<file path="config.mk">
export PLATFORM = ihp-sg13g2
export DESIGN_NAME = if_fetch_stage_flat
export DESIGN_NICKNAME = d
export VERILOG_FILES = /design/src/rtl/if_fetch_stage_pkg.sv /design/src/rtl/pcmux_mp4.sv /design/src/rtl/if_fetch_stage_if.sv /design/src/rtl/if_fetch_stage_queue.sv /design/src/rtl/if_fetch_stage.sv /design/src/flat_wrapper.sv
export SDC_FILE = /design/constraint.sdc
export NUM_CORES = 1
export LEC_CHECK = 0
export ABC_AREA = 1
export BUFFER_PORTS_ARGS = -buffer_cell sg13g2_buf_2
export CAP_MARGIN = 10
export CORE_MARGIN = 25
export CORE_UTILIZATION = 56
export DETAILED_ROUTE_END_ITERATION = 12
export PLACE_DENSITY = 0.92
export SETUP_SLACK_MARGIN = 0.3
export SYNTH_ARGS = -nofsm -noshare
export SYNTH_HDL_FRONTEND = slang
export SYNTH_SLANG_ARGS = --single-unit
export TNS_END_PERCENT = 10
</file>
<file path="constraint.sdc">
create_clock -name clk -period 3 [get_ports clk]
set_input_delay 0.15 -clock clk [delete_from_list [all_inputs] [get_ports clk]]
set_output_delay 0.15 -clock clk [all_outputs]
set_load 0.01 [all_outputs]
</file>
<file path="src/rtl/if_fetch_stage_pkg.sv">
// Fetch-stage types, constants and helpers.
// Imported by the fetch stage and its queue.
package if_fetch_pkg;

  typedef enum logic [1:0] {
    IDLE,
    BUSY,
    DROP
  } fetch_state_t;

  typedef struct packed {
    logic [31:0] pc;
    logic [31:0] instr;
  } fetch_entry_t;

  localparam logic [31:0] RESET_PC_DEFAULT = 32'h4000_0060;
  localparam logic [31:0] NOP_INSTR = 32'h0000_0013;

  function automatic logic [31:0] word_align(
    input logic [31:0] a
  );
    return {a[31:2], 2'b00};
  endfunction

endpackage

</file>
<file path="src/rtl/pcmux_mp4.sv">
// PC-mux select encoding shared by EX and fetch.
// Only the three listed codes are legal.
package pcmux_mp4;

  typedef enum logic [1:0] {
    pc_plus4   = 2'b00,
    branch_jal = 2'b01,
    jalr       = 2'b10
  } pcmux_mp4_sel_t;

endpackage

</file>
<file path="src/rtl/if_fetch_stage_if.sv">
// Instruction-memory request/response port.
// master = fetch stage, slave = memory.
interface if_fetch_stage_if;

  logic        imem_read;
  logic [31:0] imem_address;
  logic [31:0] imem_rdata;
  logic        imem_resp;

  modport master (
    output imem_read,
    output imem_address,
    input  imem_rdata,
    input  imem_resp
  );

  modport slave (
    input  imem_read,
    input  imem_address,
    output imem_rdata,
    output imem_resp
  );

endinterface

</file>
<file path="src/rtl/if_fetch_stage_queue.sv">
// Small synchronous FIFO holding fetched {pc, instr}.
// Head is read straight from storage registers.
module fetch_queue #(
  parameter int unsigned W = 64,
  parameter int unsigned DEPTH = 2,
  parameter logic [W-1:0] RST_DATA = '0
) (
  input  logic                       clk,
  input  logic                       rst,
  input  logic                       push,
  input  logic [W-1:0]               push_data,
  input  logic                       pop,
  input  logic                       flush,
  output logic [$clog2(DEPTH):0]     count,
  output logic                       head_valid,
  output logic [W-1:0]               head_data
);

  localparam int unsigned AW = $clog2(DEPTH);
  localparam logic [AW:0] FULL = (AW+1)'(DEPTH);

  logic [W-1:0]  mem [DEPTH];
  logic [AW-1:0] wr_ptr;
  logic [AW-1:0] rd_ptr;
  logic [AW:0]   cnt;
  logic          do_push;
  logic          do_pop;

  assign do_pop  = pop && (cnt != '0);
  assign do_push = push && ((cnt != FULL) || do_pop);

  always_ff @(posedge clk or negedge rst) begin
    if (!rst) begin
      wr_ptr <= '0;
      rd_ptr <= '0;
      cnt    <= '0;
      for (int i = 0; i < int'(DEPTH); i++)
        mem[i] <= RST_DATA;
    end else if (flush) begin
      wr_ptr <= '0;
      rd_ptr <= '0;
      cnt    <= '0;
    end else begin
      if (do_push) begin
        mem[wr_ptr] <= push_data;
        wr_ptr      <= wr_ptr + 1'b1;
      end
      if (do_pop)
        rd_ptr <= rd_ptr + 1'b1;
      cnt <= cnt + (AW+1)'(do_push)
                 - (AW+1)'(do_pop);
    end
  end

  assign count      = cnt;
  assign head_valid = (cnt != '0);
  assign head_data  = mem[rd_ptr];

endmodule

</file>
<file path="src/rtl/if_fetch_stage.sv">
// RV32I fetch stage: PC redirect, imem request FSM,
// stale-response drop and fetch queue toward ID.
module if_fetch_stage
  import pcmux_mp4::*;
  import if_fetch_pkg::*;
#(
  parameter logic [31:0] RESET_PC = RESET_PC_DEFAULT,
  parameter int unsigned QDEPTH = 2
) (
  input  logic                     clk,
  input  logic                     rst,
  input  pcmux_mp4_sel_t           pcmux_sel,
  input  logic [31:0]              branch_target,
  input  logic [31:0]              jalr_target,
  input  logic                     id_stall,
  if_fetch_stage_if.master         imem,
  output logic                     if_valid,
  output logic [31:0]              if_pc,
  output logic [31:0]              if_instr
);

  localparam int unsigned CW = $clog2(QDEPTH) + 1;
  localparam logic [CW:0] DEPTH_C = (CW+1)'(QDEPTH);

  fetch_state_t state;
  fetch_state_t state_n;
  logic [31:0]  fetch_pc;
  logic [31:0]  fetch_pc_n;
  logic [31:0]  addr_q;
  logic [31:0]  addr_n;
  logic         read_q;
  logic         read_n;
  logic [31:0]  target;
  logic [31:0]  pc_inc;
  logic         redirect;
  logic         push;
  logic         pop;
  logic [CW-1:0] count;
  logic [CW:0]  count_x;
  logic [CW:0]  fill_after;
  fetch_entry_t push_data;
  fetch_entry_t head;

  assign redirect = (pcmux_sel == branch_jal)
                 || (pcmux_sel == jalr);

  // word_align also clears jalr bit 0
  always_comb begin
    unique case (1'b1)
      (pcmux_sel == jalr):
        target = word_align(jalr_target);
      default:
        target = word_align(branch_target);
    endcase
  end

  assign pc_inc     = fetch_pc + 32'd4;
  assign pop        = if_valid && !id_stall;
  assign count_x    = {1'b0, count};
  assign fill_after = count_x + (CW+1)'(1)
                    - (CW+1)'(pop);
  assign push_data  = '{pc: fetch_pc,
                        instr: imem.imem_rdata};

  always_comb begin
    state_n    = state;
    fetch_pc_n = fetch_pc;
    read_n     = read_q;
    addr_n     = addr_q;
    push       = 1'b0;
    unique case (state)
      IDLE: begin
        if (redirect) begin
          fetch_pc_n = target;
        end else if (count_x < DEPTH_C) begin
          state_n = BUSY;
          read_n  = 1'b1;
          addr_n  = fetch_pc;
        end
      end
      BUSY: begin
        if (imem.imem_resp && redirect) begin
          fetch_pc_n = target;
          read_n     = 1'b0;
          state_n    = IDLE;
        end else if (imem.imem_resp) begin
          push       = 1'b1;
          fetch_pc_n = pc_inc;
          if (fill_after < DEPTH_C) begin
            addr_n = pc_inc;
          end else begin
            read_n  = 1'b0;
            state_n = IDLE;
          end
        end else if (redirect) begin
          fetch_pc_n = target;
          state_n    = DROP;
        end
      end
      DROP: begin
        // request must stay asserted until memory answers
        if (redirect)
          fetch_pc_n = target;
        if (imem.imem_resp) begin
          read_n  = 1'b0;
          state_n = IDLE;
        end
      end
      default: state_n = IDLE;
    endcase
  end

  always_ff @(posedge clk or negedge rst) begin
    if (!rst) begin
      state    <= IDLE;
      fetch_pc <= RESET_PC;
      read_q   <= 1'b0;
      addr_q   <= RESET_PC;
    end else begin
      state    <= state_n;
      fetch_pc <= fetch_pc_n;
      read_q   <= read_n;
      addr_q   <= addr_n;
    end
  end

  assign imem.imem_read    = read_q;
  assign imem.imem_address = addr_q;

  fetch_queue #(
    .W        (64),
    .DEPTH    (QDEPTH),
    .RST_DATA ({32'h0, NOP_INSTR})
  ) u_queue (
    .clk        (clk),
    .rst        (rst),
    .push       (push),
    .push_data  (push_data),
    .pop        (pop),
    .flush      (redirect),
    .count      (count),
    .head_valid (if_valid),
    .head_data  (head)
  );

  assign if_pc    = head.pc;
  assign if_instr = head.instr;

  always @(posedge clk)
    if (rst)
      assert (pcmux_sel != 2'b11)
        else $error("illegal pcmux_sel 2'b11");

endmodule

</file>
<file path="src/flat_wrapper.sv">
// flat-port wrapper written by rule: the top's interface ports become plain ports
module if_fetch_stage_flat import pcmux_mp4::*; import if_fetch_pkg::*;
#(
  parameter logic [31:0] RESET_PC = RESET_PC_DEFAULT,
  parameter int unsigned QDEPTH = 2
)
  (clk, rst, pcmux_sel, branch_target, jalr_target, id_stall, if_valid, if_pc, if_instr, imem_imem_read, imem_imem_address, imem_imem_rdata, imem_imem_resp);
  if_fetch_stage_if imem_i ();
  input  logic clk;
  input  logic rst;
  input  pcmux_mp4_sel_t pcmux_sel;
  input  logic [31:0] branch_target;
  input  logic [31:0] jalr_target;
  input  logic id_stall;
  output logic if_valid;
  output logic [31:0] if_pc;
  output logic [31:0] if_instr;
  output wire logic [$bits(imem_i.imem_read)-1:0] imem_imem_read;
  output wire logic [$bits(imem_i.imem_address)-1:0] imem_imem_address;
  input wire logic [$bits(imem_i.imem_rdata)-1:0] imem_imem_rdata;
  input wire logic [$bits(imem_i.imem_resp)-1:0] imem_imem_resp;
  assign imem_imem_read = imem_i.imem_read;
  assign imem_imem_address = imem_i.imem_address;
  assign imem_i.imem_rdata = imem_imem_rdata;
  assign imem_i.imem_resp = imem_imem_resp;
  if_fetch_stage #(.RESET_PC(RESET_PC), .QDEPTH(QDEPTH)) u_core (.clk(clk), .rst(rst), .pcmux_sel(pcmux_sel), .branch_target(branch_target), .jalr_target(jalr_target), .id_stall(id_stall), .imem(imem_i), .if_valid(if_valid), .if_pc(if_pc), .if_instr(if_instr));
endmodule
</file>
==> metrics.md, run 1 <==
| Metric | Value |
|---|---|
| Outcome | finished, violations left |
| Failing checks | max-fanout violations |
| Worst IR Drop VDD | 17,230 uV |
| Worst-margin pin slew | 0.3734 ns |
| Placement row count | 46 |
| Worst-path fanout max | 4 |
| Drt drc | 0 |
| Initial antenna violation count | 0 |
| Global-route wire length before repair | 66,420 um |
| Final Slew Violations | 0 |
| Filler Cell Count | 1,271 |
| Dpl hpwl | 31,720 um |
| Die height | 227.6 um |
| Final ANT Viol Nets | 0 |
| Vias per cell | 6.594 |
| Number of global-route vias before repair | 9,086 |
| Setup WS pre-CTS | 0.1722 ns |
| Post-synthesis mux area share | 6.881% |
| Hold Path Class | primary input to register |
| Simple-gate share of the synthesized area | 12.97% |
| Top Ports | 200 |
| Worst skew pair latency | 0.38 ns |
| Total negative setup slack | 0 ns |
| Clk_skew | 0.01092 ns |
| GRT Total Usage | 11.18% |
| Hold_sp | jalr_target[16] |
| TAP cells | 0 |
| Mapped Cells | 1,075 |
| PD cells | 521.9 mW/mm^2 |
| Initial Util | 57.36% |
| Yosys cell types | 21 |
| Core area | 0.03080 sq mm |
| Final wirelength | 45,000 um |
| Worst flop-to-flop path startpoint | u_core.fetch_pc[4] |
| Peak Freq | 380.9 MHz |
| Num CTS Buffers | 49 |
| Leading cell type in the layout, fill and taps excluded | o21ai_1 |
| DR pass1 iterations | 5 |
| Critical Path Start | u_core.fetch_pc[4] |
| Reg-to-reg setup timing slack | 0.37 ns |
| Largest net degree at the start of global routing | 17 |
| Period utilization | 87.51% |
| Count of final hold-check violations | 0 |
| Commonest cells after routing, fill and taps aside | o21ai_1, buf_2, nand2_1 |
| WL per Instance | 31.34 um |
| Mapped Nets | 1,177 |
| Final core utilization | 71.75% |
| Root Driver | buf_8 |
| Die X | 227.6 um |
| Worst-path clk slew | 0.03 ns |
| Antenna Cells | 0 |
| Top_reg_cell synth | dfrbpq_1 |
| Routed vias | 9,469 |
| Max-fanout violation count | 1 |
| Post-synthesis area per instance | 16.43 sq um |
| Main combinational cell family by area after synthesis | compound AO/OA/AOI/OAI gates |
| Req. time, crit path | 3.26 ns |
| Kind of critical path | register to register |
| Layout cell share with drive strength beyond 1 | 17.97% |
| # clock sinks | 199 |
| Post-synthesis sequential area ratio | 55.19% |
| Slew headroom | 85.11% |
| XOR/XNOR share of the synthesized area | 0.7395% |
| Yosys warning count | 1 |
| Synthesized cell area | 0.01767 sq mm |
| Max-cap violation count | 0 |
| Clk buf depth | 3 |
| DR iter-0 viols | 809 |
| Setup slack after layout | 0.3746 ns |
| Compound-Gate Fraction of Synth Area | 18.02% |
| Flops & latches, synth | 199 |
| H-Tree Depth | 5 |
| Critical Path Start Type | register |
| Port Buffers | 195 |
| RSZ-0062 raised after global routing | false |
| Crit end category | register |
| Total grt overflow | 0 |
| Layout Nets | 1,533 |
| Pleak | 728.1 nW |
| Die area | 0.05181 sq mm |
| RePlAce Congestion | 0.5755 |
| Area growth syn-to-layout | 25.08% |
| CTS tree | built |
| Crit path DAT | 2.88 ns |
| Fin crit period | 2.625 ns |
| Final setup vio count | 0 |
==> worst paths after layout <==
| check | end | depth (start not counted) |
|---|---|---|
| min | u_core.fetch_pc[16] | 3 |
| max reg2reg | u_core.fetch_pc[29] | 21 |
| min in group asynchronous | u_core.imem.imem_address[28] | 2 |
| max | u_core.fetch_pc[29] | 21 |
| max in group asynchronous | u_core.u_queue.mem[104] | 7 |
| min reg2reg | u_core.u_queue.mem[67] | 2 |
==> power breakdown <==
group / internal, W / switching (W)
registers: 0.00516 / 0.000483
clock network: 0.00159 / 0.000819
logic: 0.00141 / 0.00207
total: 0.00816 / 0.00337
==> logic make-up (layout without fill, tap and decap cells) <==
| family | Yosys count | count (layout) |
|---|---|---|
| AOI/OAI and AO/OA | 329 | 329 |
| xor gates and xnor gates | 9 | 9 |
| buffers and inverters | 176 | 537 |
| DFF | 199 | 199 |
| muxes | 67 | 67 |
| and+or+nand+nor | 295 | 295 |
==> sequential cells by signal, indices dropped and copies added, names as in the netlist <==
register / flops
u_core.u_queue.rd_ptr: 1
u_core.fetch_pc: 32
u_core.u_queue.wr_ptr: 1
u_core.u_queue.mem: 128
u_core.state: 2
u_core.imem.imem_read: 1
u_core.u_queue.count: 2
u_core.imem.imem_address: 32
==> what timing repair did <==
item / CTS / global route
hold endpoints to repair: 60 / 2
setup buffers: 4 / 14
gates resized for setup: 0 / 4
pin swaps: 2 / 10
hold buffers: 32 / 1
endpoints found under the setup margin: 8 / 9
==> cell usage after synthesis, types with 3 or more instances <==
cell type,n,area share [%]
o21ai_1,205,11
a22oi_1,34,2.1
nand2b_1,7,0.36
nand2_1,199,8.2
a21oi_1,57,2.9
a221oi_1,10,0.82
xnor2_1,9,0.74
nand3_1,14,0.72
and2_1,3,0.15
nor3_2,5,0.46
a21o_1,23,1.7
inv_1,100,3.1
nor3_1,17,0.87
dfrbpq_1,199,55
buf_1,76,3.1
mux2_1,67,6.9
nand4_1,5,0.31
nor2_1,42,1.7
==> per-layer routing <==
metal   wire length, um  track usage (%)  up-vias
Metal5               49                0        -
Metal4             3039           0.6287        8
Metal3            19270            17.03      482
Metal2            22640            28.36     4471
Metal1                -                -     4508
==> layout make-up <==
class | count | area, sq um | share of cell area, %
flip-flops and latches | 199 | 9754 | 44.14
clock inverters | 7 | 38.10 | 0.1724
clock buffers | 49 | 1504 | 6.807
inverters | 100 | 544.3 | 2.463
repair buffers | 381 | 3435 | 15.54
multi-input cells | 700 | 6822 | 30.87
==> critical path: stages, from the launching register on <==
cell,delay (ns)
dfrbpq_2,0.19
nand3_1,0.16
nor3_2,0.20
nand4_1,0.14
buf_2,0.12
nor3_2,0.13
nand4_1,0.18
nor3_2,0.14
nand4_1,0.18
nor3_2,0.13
nand4_1,0.10
buf_2,0.11
nor3_2,0.12
buf_2,0.11
nand3_1,0.11
nand2_1,0.07
nand2_1,0.07
nand2_1,0.04
nand2_1,0.05
nand2_1,0.04
nand2_1,0.05
nand2_1,0.03
==> per-stage QoR <==
stage | hold WS, ns | power [W] | area [sq um] | instances
finish | 0.02388 | 0.01153 | 22100 | 1436
global route | 0.01763 | 0.01206 | 22100 | 1436
CTS | 0.005995 | 0.01141 | 21960 | 1421
detailed placement | 0.2806 | 0.008945 | 19870 | 1329
global placement | 0.2753 | 0.008761 | 19870 | 1329
floorplan | 0.2314 | 0.007530 | 17670 | 1075
No activity file was read; power rests on OpenSTA's default activity.
==> run 2: changes to the inputs <==
Settings changed: ABC_AREA 1 to unset.
==> metrics.md, run 2 <==
| Metric | Value |
|---|---|
| Outcome | finished, violations left |
| Failing checks | max-fanout violations |
| Post-synthesis area per instance | 18.90 sq um (+15%) |
| Critical Path Start | u_core.state[0] |
| Final ANT Viol Nets | 0 (unchanged) |
| Post-synthesis sequential area ratio | 52.64% (-2.5 points) |
| Count of final hold-check violations | 0 (unchanged) |
| Leading cell type in the layout, fill and taps excluded | dfrbpq_1 |
| Final Slew Violations | 0 (unchanged) |
| DR pass1 iterations | 5 (unchanged) |
| Mapped Nets | 1,082 (-8.1%) |
| Hold Path Class | primary input to register |
| Metal4 WL | 2318 um (-24%) |
| Hold Path Depth | 3 (unchanged) |
| Total grt overflow | 0 (unchanged) |
| Top Metal Used | Metal5 |
| Worst IR Drop VDD | 6552 uV (-62%) |
| Req. time, crit path | 3.25 ns (about the same) |
| Crit end category | register |
| Vias per cell | 6.802 (+3.1%) |
| Die X | 231.9 um (+1.9%) |
| Worst skew pair latency | 0.37 ns (about the same) |
| Clk buf depth | 3 (unchanged) |
| Largest cells by area after synthesis | dfrbpq_1, mux2_1, o21ai_1 |
| TAP cells | 0 (unchanged) |
| Core area | 0.03215 sq mm (+4.4%) |
| Yosys top cell area share | 52.64% (-2.5 points) |
| Num CTS Buffers | 49 (unchanged) |
| Simple-gate share of the synthesized area | 14.41% (+1.4 points) |
| Yosys cell types | 32 (+52%) |
| Synth top cells by count | dfrbpq_1, mux2_1, o21ai_1, nand2_1, buf_1 |
| Port Buffers | 195 (unchanged) |
| Die area | 0.05376 sq mm (+3.8%) |
| Global-route wire length before repair | 64,720 um (-2.6%) |
| Layout cell share with drive strength beyond 1 | 19.44% (+1.5 points) |
| Filler Cell Count | 1,333 (+4.9%) |
| Worst-path clk slew | 0.03 ns (about the same) |
| Commonest cells after routing, fill and taps aside | dfrbpq_1, buf_2, mux2_1 |
| WL Metal3 | 18,970 um (-1.5%) |
| Top reg by flops | u_core.u_queue.mem |
| Largest net degree at the start of global routing | 17 (unchanged) |
| Cells on worst reg2reg path | 6 (-71%) |
| GRT Total Usage | 10.34% (-0.85 points) |
| RePlAce Congestion | 0.5738 (-0.30%) |
| Cell taking the most area after synthesis | dfrbpq_1 |
| Worst-path fanout max | 8 (+4) |
| PD cells | 421.4 mW/mm^2 (-19%) |
| Top Ports | 200 (unchanged) |
| Layout Nets | 1,393 (-9.1%) |
| DR iter-0 viols | 584 (-28%) |
| Worst flop-to-flop path startpoint | u_core.state[0] |
| CTS tree | built |
| RSZ-0062 raised after global routing | false |
| Area growth syn-to-layout | 21.06% |
| # clock sinks | 199 (unchanged) |
| Synthesized cell area | 0.01852 sq mm (+4.8%) |
| Flops & latches, synth | 199 (unchanged) |
| Hold_sp | jalr_target[3] |
| Final core utilization | 69.74% (-2.0 points) |
| Initial Util | 57.61% (+0.25 points) |
| Routed vias | 8,815 (-6.9%) |
| Total negative setup slack | 0 ns (unchanged) |
| Max-fanout violation count | 1 (unchanged) |
| Setup WS pre-CTS | 1.079 ns (+0.9069 ns) |
| Placement row count | 47 (+2.2%) |
| Critical Path Start Type | register |
| Final setup vio count | 0 (unchanged) |
| Antenna Cells | 0 (unchanged) |
| Pleak | 798.1 nW (+9.6%) |
| Post-CTS resize count | 0 (unchanged) |
| Main combinational cell family by area after synthesis | multiplexers |
| WL per Instance | 33.42 um (+6.6%) |
| Kind of critical path | register to register |
| Max reg flops | 128 (unchanged) |
| Final wirelength | 43,310 um (-3.8%) |
| Smallest hold slack | 0.02744 ns (+0.003554 ns) |
| XOR/XNOR share of the synthesized area | 2.194% (+1.5 points) |
| Crit path DAT | 2.15 ns (-0.73 ns) |
| Post-synthesis mux area share | 15.38% (+8.5 points) |
| Peak Freq | 524.5 MHz (+38%) |
| Die height | 231.9 um (+1.9%) |
| Dpl hpwl | 32,180 um (+1.5%) |
| Final Power | 0.009448 W (-18%) |
| Number of global-route vias before repair | 8,747 (-3.7%) |
| Fin crit period | 1.907 ns (-0.7188 ns) |
| Initial antenna violation count | 0 (unchanged) |
| Max-cap violation count | 0 (unchanged) |
| H-Tree Depth | 5 (unchanged) |
| Worst-margin pin slew | 0.4360 ns (+0.06267 ns) |
| Drt drc | 0 (unchanged) |
| Top-count cell post-synth | dfrbpq_1 |
| Metal2 Wirelength | 21,970 um (-3.0%) |
| Period utilization | 63.55% (-24 points) |
| Clk_skew | 0.006650 ns (-0.004265 ns) |
| Top_reg_cell synth | dfrbpq_1 |
| Slew headroom | 82.61% (-2.5 points) |
| Yosys warning count | 1 (unchanged) |
| Compound-Gate Fraction of Synth Area | 9.566% (-8.5 points) |
| Root Driver | buf_8 |
| Mapped Cells | 980 (-8.8%) |
| Setup slack after layout | 1.093 ns (+0.7188 ns) |
run 2: changes by cell type after synthesis, sizes merged, moves of 14 or more:
cell / previous run / this run
a21oi: 57 / 40
nand4: 5 / 43
a21o: 23 / 4
buf: 76 / 101
nand3: 14 / 28
mux2: 67 / 157
nand2: 199 / 89
inv: 100 / 28
o21ai: 205 / 91
run 2: final timing paths:
check,to,slack [ns]
worst max register to register,u_core.imem.imem_address[31],1.09
worst min register to register,u_core.u_queue.mem[43],0.28
max in group asynchronous,u_core.u_queue.mem[34],1.98
worst min-delay path,u_core.fetch_pc[3],0.03
min in group asynchronous,u_core.u_queue.mem[57],0.21
worst max-delay path,u_core.imem.imem_address[31],1.09
run 2: report_power, final:
part,internal (W),switching [W]
Sequential,0.00475,0.000369
Clock,0.00159,0.000811
Combinational,0.000948,0.000975
run 2: final cells by class:
type	instances	area, sq um	area share, %
Multi-Input combinational cell	652	7697	34.33
Timing Repair Buffer	361	3282	14.64
Inverter	28	152.4	0.6797
Sequential cell	199	9749	43.48
Clock buffer	49	1504	6.708
Clock inverter	7	38.10	0.1699
run 2: routing by layer:
metal	global-route usage, %	vias to the layer above
Metal4	0.3123	9
Metal5	0	-
Metal2	26.18	4172
Metal3	15.95	366
Metal1	-	4268
run 2: through the flow:
stage          cells  instance area, sq um
2_1_floorplan    980                 18520
3_3_place_gp    1206                 20320
3_5_place_dp    1206                 20320
4_1_cts         1295                 22410
5_1_grt         1296                 22420
6_report        1296                 22420
run 2: timing repair:
action,in CTS,in global routing
endpoints found under the setup margin,0,0
hold buffers,33,1
setup buffers,0,0
hold endpoints to repair,64,1
run 2: cell families after synthesis:
kind of cell | after synthesis
buffers and inverters | 129
multiplexers | 157
AO/OA/AOI/OAI | 179
XOR/XNOR | 28
flip-flops | 199
AND/OR/NAND/NOR | 288
run 2: worst max-delay path, stage by stage (launching register included):
cell	delay, ns
dfrbpq_1	0.26
nand2b_1	0.25
nor2_1	0.33
nand4_1	0.46
buf_1	0.23
or4_1	0.20
nand4_1	0.05
==> run 3: changes to the inputs <==
Clock period 3 ns to 1.85 ns, I/O delays scaled along.
==> metrics.md, run 3 (same netlist as run 2, synthesis figures left out) <==
| Metric | Value |
|---|---|
| Dpl hpwl | 32,940 um (+2.3%) |
| Worst skew pair latency | 0.38 ns (about the same) |
| Vias per cell | 6.822 (+0.29%) |
| Pleak | 790.3 nW (-0.97%) |
| DR iter-0 viols | 751 (+29%) |
| Worst-path clk slew | 0.03 ns (about the same) |
| Critical path's most frequent cell | nand4_1 |
| Filler Cell Count | 1,222 (-8.3%) |
| Largest net degree at the start of global routing | 17 (unchanged) |
| Final Slew Violations | 0 (unchanged) |
| Footprint of the multi-input gates | 0.007711 sq mm (+0.19%) |
| H-Tree Depth | 5 (unchanged) |
| RSZ-0062 raised after global routing | true |
| Worst-path fanout max | 6 (-2) |
| Root Driver | buf_8 |
| Req. time, crit path | 2.10 ns (-1.15 ns) |
| Crit end category | register |
| Comb power frac | 21.0% (+0.6 points) |
| Layout Cells excl Fill | 1,339 (+3.3%) |
| Final ANT Viol Nets | 0 (unchanged) |
| TAP cells | 0 (unchanged) |
| Leading cell type in the layout, fill and taps excluded | buf_2 |
| Max reg flops | 128 (unchanged) |
| Fin crit period | 1.610 ns (-0.2964 ns) |
| Sequential standard cell area | 0.009749 sq mm (unchanged) |
| Drt drc | 0 (unchanged) |
| Total negative setup slack | 0 ns (unchanged) |
| Placement row count | 47 (unchanged) |
| Area growth syn-to-layout | 23.81% |
| DR pass1 iterations | 7 (+2) |
| Clk_skew | 0.01774 ns (+0.01109 ns) |
| Period utilization | 87.04% (+23 points) |
| Antenna Cells | 0 (unchanged) |
| Count of final hold-check violations | 0 (unchanged) |
| Num CTS Buffers | 49 (unchanged) |
| Switching power | 0.003492 W (+62%) |
| CTS tree | built |
| Commonest cells after routing, fill and taps aside | buf_2, dfrbpq_1, mux2_1 |
| PD cells | 669.6 mW/mm^2 (+59%) |
| Critical path's slowest cell | nor4_1 |
| Final wirelength | 44,400 um (+2.5%) |
| CP max stage delay | 0.33 ns (-0.13 ns) |
| GRT Total Usage | 10.67% (+0.34 points) |
| Die area | 0.05376 sq mm (unchanged) |
| Die X | 231.9 um (unchanged) |
| Final core utilization | 71.33% (+1.6 points) |
| WL per Instance | 33.16 um (-0.77%) |
| RePlAce Congestion | 0.5776 (+0.66%) |
| Worst-margin pin slew | 0.4283 ns (-0.007755 ns) |
| Max-cap violation count | 0 (unchanged) |
| Final setup vio count | 0 (unchanged) |
| Layout cell share with drive strength beyond 1 | 20.69% (+1.2 points) |
| Initial antenna violation count | 0 (unchanged) |
| Clock power frac | 25.2% (-0.2 points) |
| Die height | 231.9 um (unchanged) |
| Critical Path Start Type | register |
| Failing checks | max-fanout violations |
| Core area | 0.03215 sq mm (unchanged) |
| Top reg by flops | u_core.u_queue.mem |
| Number of global-route vias before repair | 9,048 (+3.4%) |
| Global-route wire length before repair | 67,000 um (+3.5%) |
| Routed vias | 9,134 (+3.6%) |
| Outcome | finished, violations left |
| Clk buf depth | 3 (unchanged) |
| Initial Util | 57.61% (unchanged) |
| Int Power | 0.01186 W (+63%) |
| Hold Path Class | primary input to register |
| Port Buffers | 195 (unchanged) |
| Kind of critical path | register to register |
| Total grt overflow | 0 (unchanged) |
| Smallest hold slack | 0.01883 ns (-0.008608 ns) |
| Sequential power share | 53.8% (-0.4 points) |
| Max-fanout violation count | 1 (unchanged) |
| Top Ports | 200 (unchanged) |
| Crit path DAT | 1.86 ns (-0.29 ns) |
| Crit path cell chain | nand3_1 > nor4_1 > nand4_1 > buf_1 > or4_1 > nand4_1 |
| Layout Nets | 1,436 (+3.1%) |
| Placed insts | 1,233 (+2.2%) |
| Slew headroom | 82.92% (+0.31 points) |
| Sw Ratio | 22.74% (-0.071 points) |
| Peak Freq | 621.0 MHz (+18%) |
| # clock sinks | 199 (unchanged) |
| Worst IR Drop VDD | 23,460 uV (+260%) |
[run 3: power by group through the flow]
stage | clock [W] | combinational (W) | sequential (W)
finish | 0.00386 | 0.00323 | 0.00826
global route | 0.00409 | 0.00352 | 0.00836
CTS | 0.00388 | 0.00321 | 0.00825
detailed placement | 0 | 0.00310 | 0.00830
global placement | 0 | 0.00301 | 0.00821
floorplan | 0 | 0.00189 | 0.00811
[run 3: through the flow]
step | total power [W] | worst slack, ns | instance area [sq um]
finish | 0.01536 | 0.2398 | 22930
global route | 0.01597 | 0.1867 | 22930
CTS | 0.01534 | 0.2701 | 22880
detailed placement | 0.01140 | 0.2875 | 20590
global placement | 0.01122 | 0.3378 | 20590
floorplan | 0.01000 | 0.5237 | 18520
[run 3: worst max-delay path: cells and delay by family, from the launching register on]
kind,cells,cell delay (ns)
and+or+nand+nor,5,1.06
DFF,1,0.25
buffers and inverters,1,0.18
[run 3: worst paths after layout]
| kind | end | slack [ns] | from | cells past startpoint |
|---|---|---|---|---|
| min reg2reg | u_core.u_queue.mem[46] | 0.28 | u_core.u_queue.mem[46] | 2 |
| max reg2reg | u_core.imem.imem_address[31] | 0.24 | u_core.fetch_pc[4] | 6 |
| min in group asynchronous | u_core.imem.imem_address[30] | 0.35 | rst | 2 |
| min | u_core.fetch_pc[11] | 0.02 | jalr_target[11] | 4 |
| max in group asynchronous | u_core.fetch_pc[5] | 0.80 | rst | 5 |
| max | u_core.imem.imem_address[31] | 0.24 | u_core.fetch_pc[4] | 6 |
[run 3: final cells by class]
type	count	area share, %
inverters	28	0.6646
repair buffers	404	16.47
multi-input cells	652	33.63
flip-flops and latches	199	42.51
clock buffers	49	6.559
clock inverters	7	0.1662
[run 3: routing by layer]
metal   vias to the layer above  GRT usage (%)  wire length [um]
Metal5                        -              0                83
Metal3                      463          16.35             19310
Metal4                       15         0.5766              2955
Metal2                     4289          26.93             22060
Metal1                     4367              -                 -
[run 3: timing repair]
item,in CTS,in global routing
resized for setup,1,3
pin swaps,0,3
hold endpoints to repair,74,0
hold buffers,45,0
endpoints found under the setup margin,9,107
setup buffers,0,5
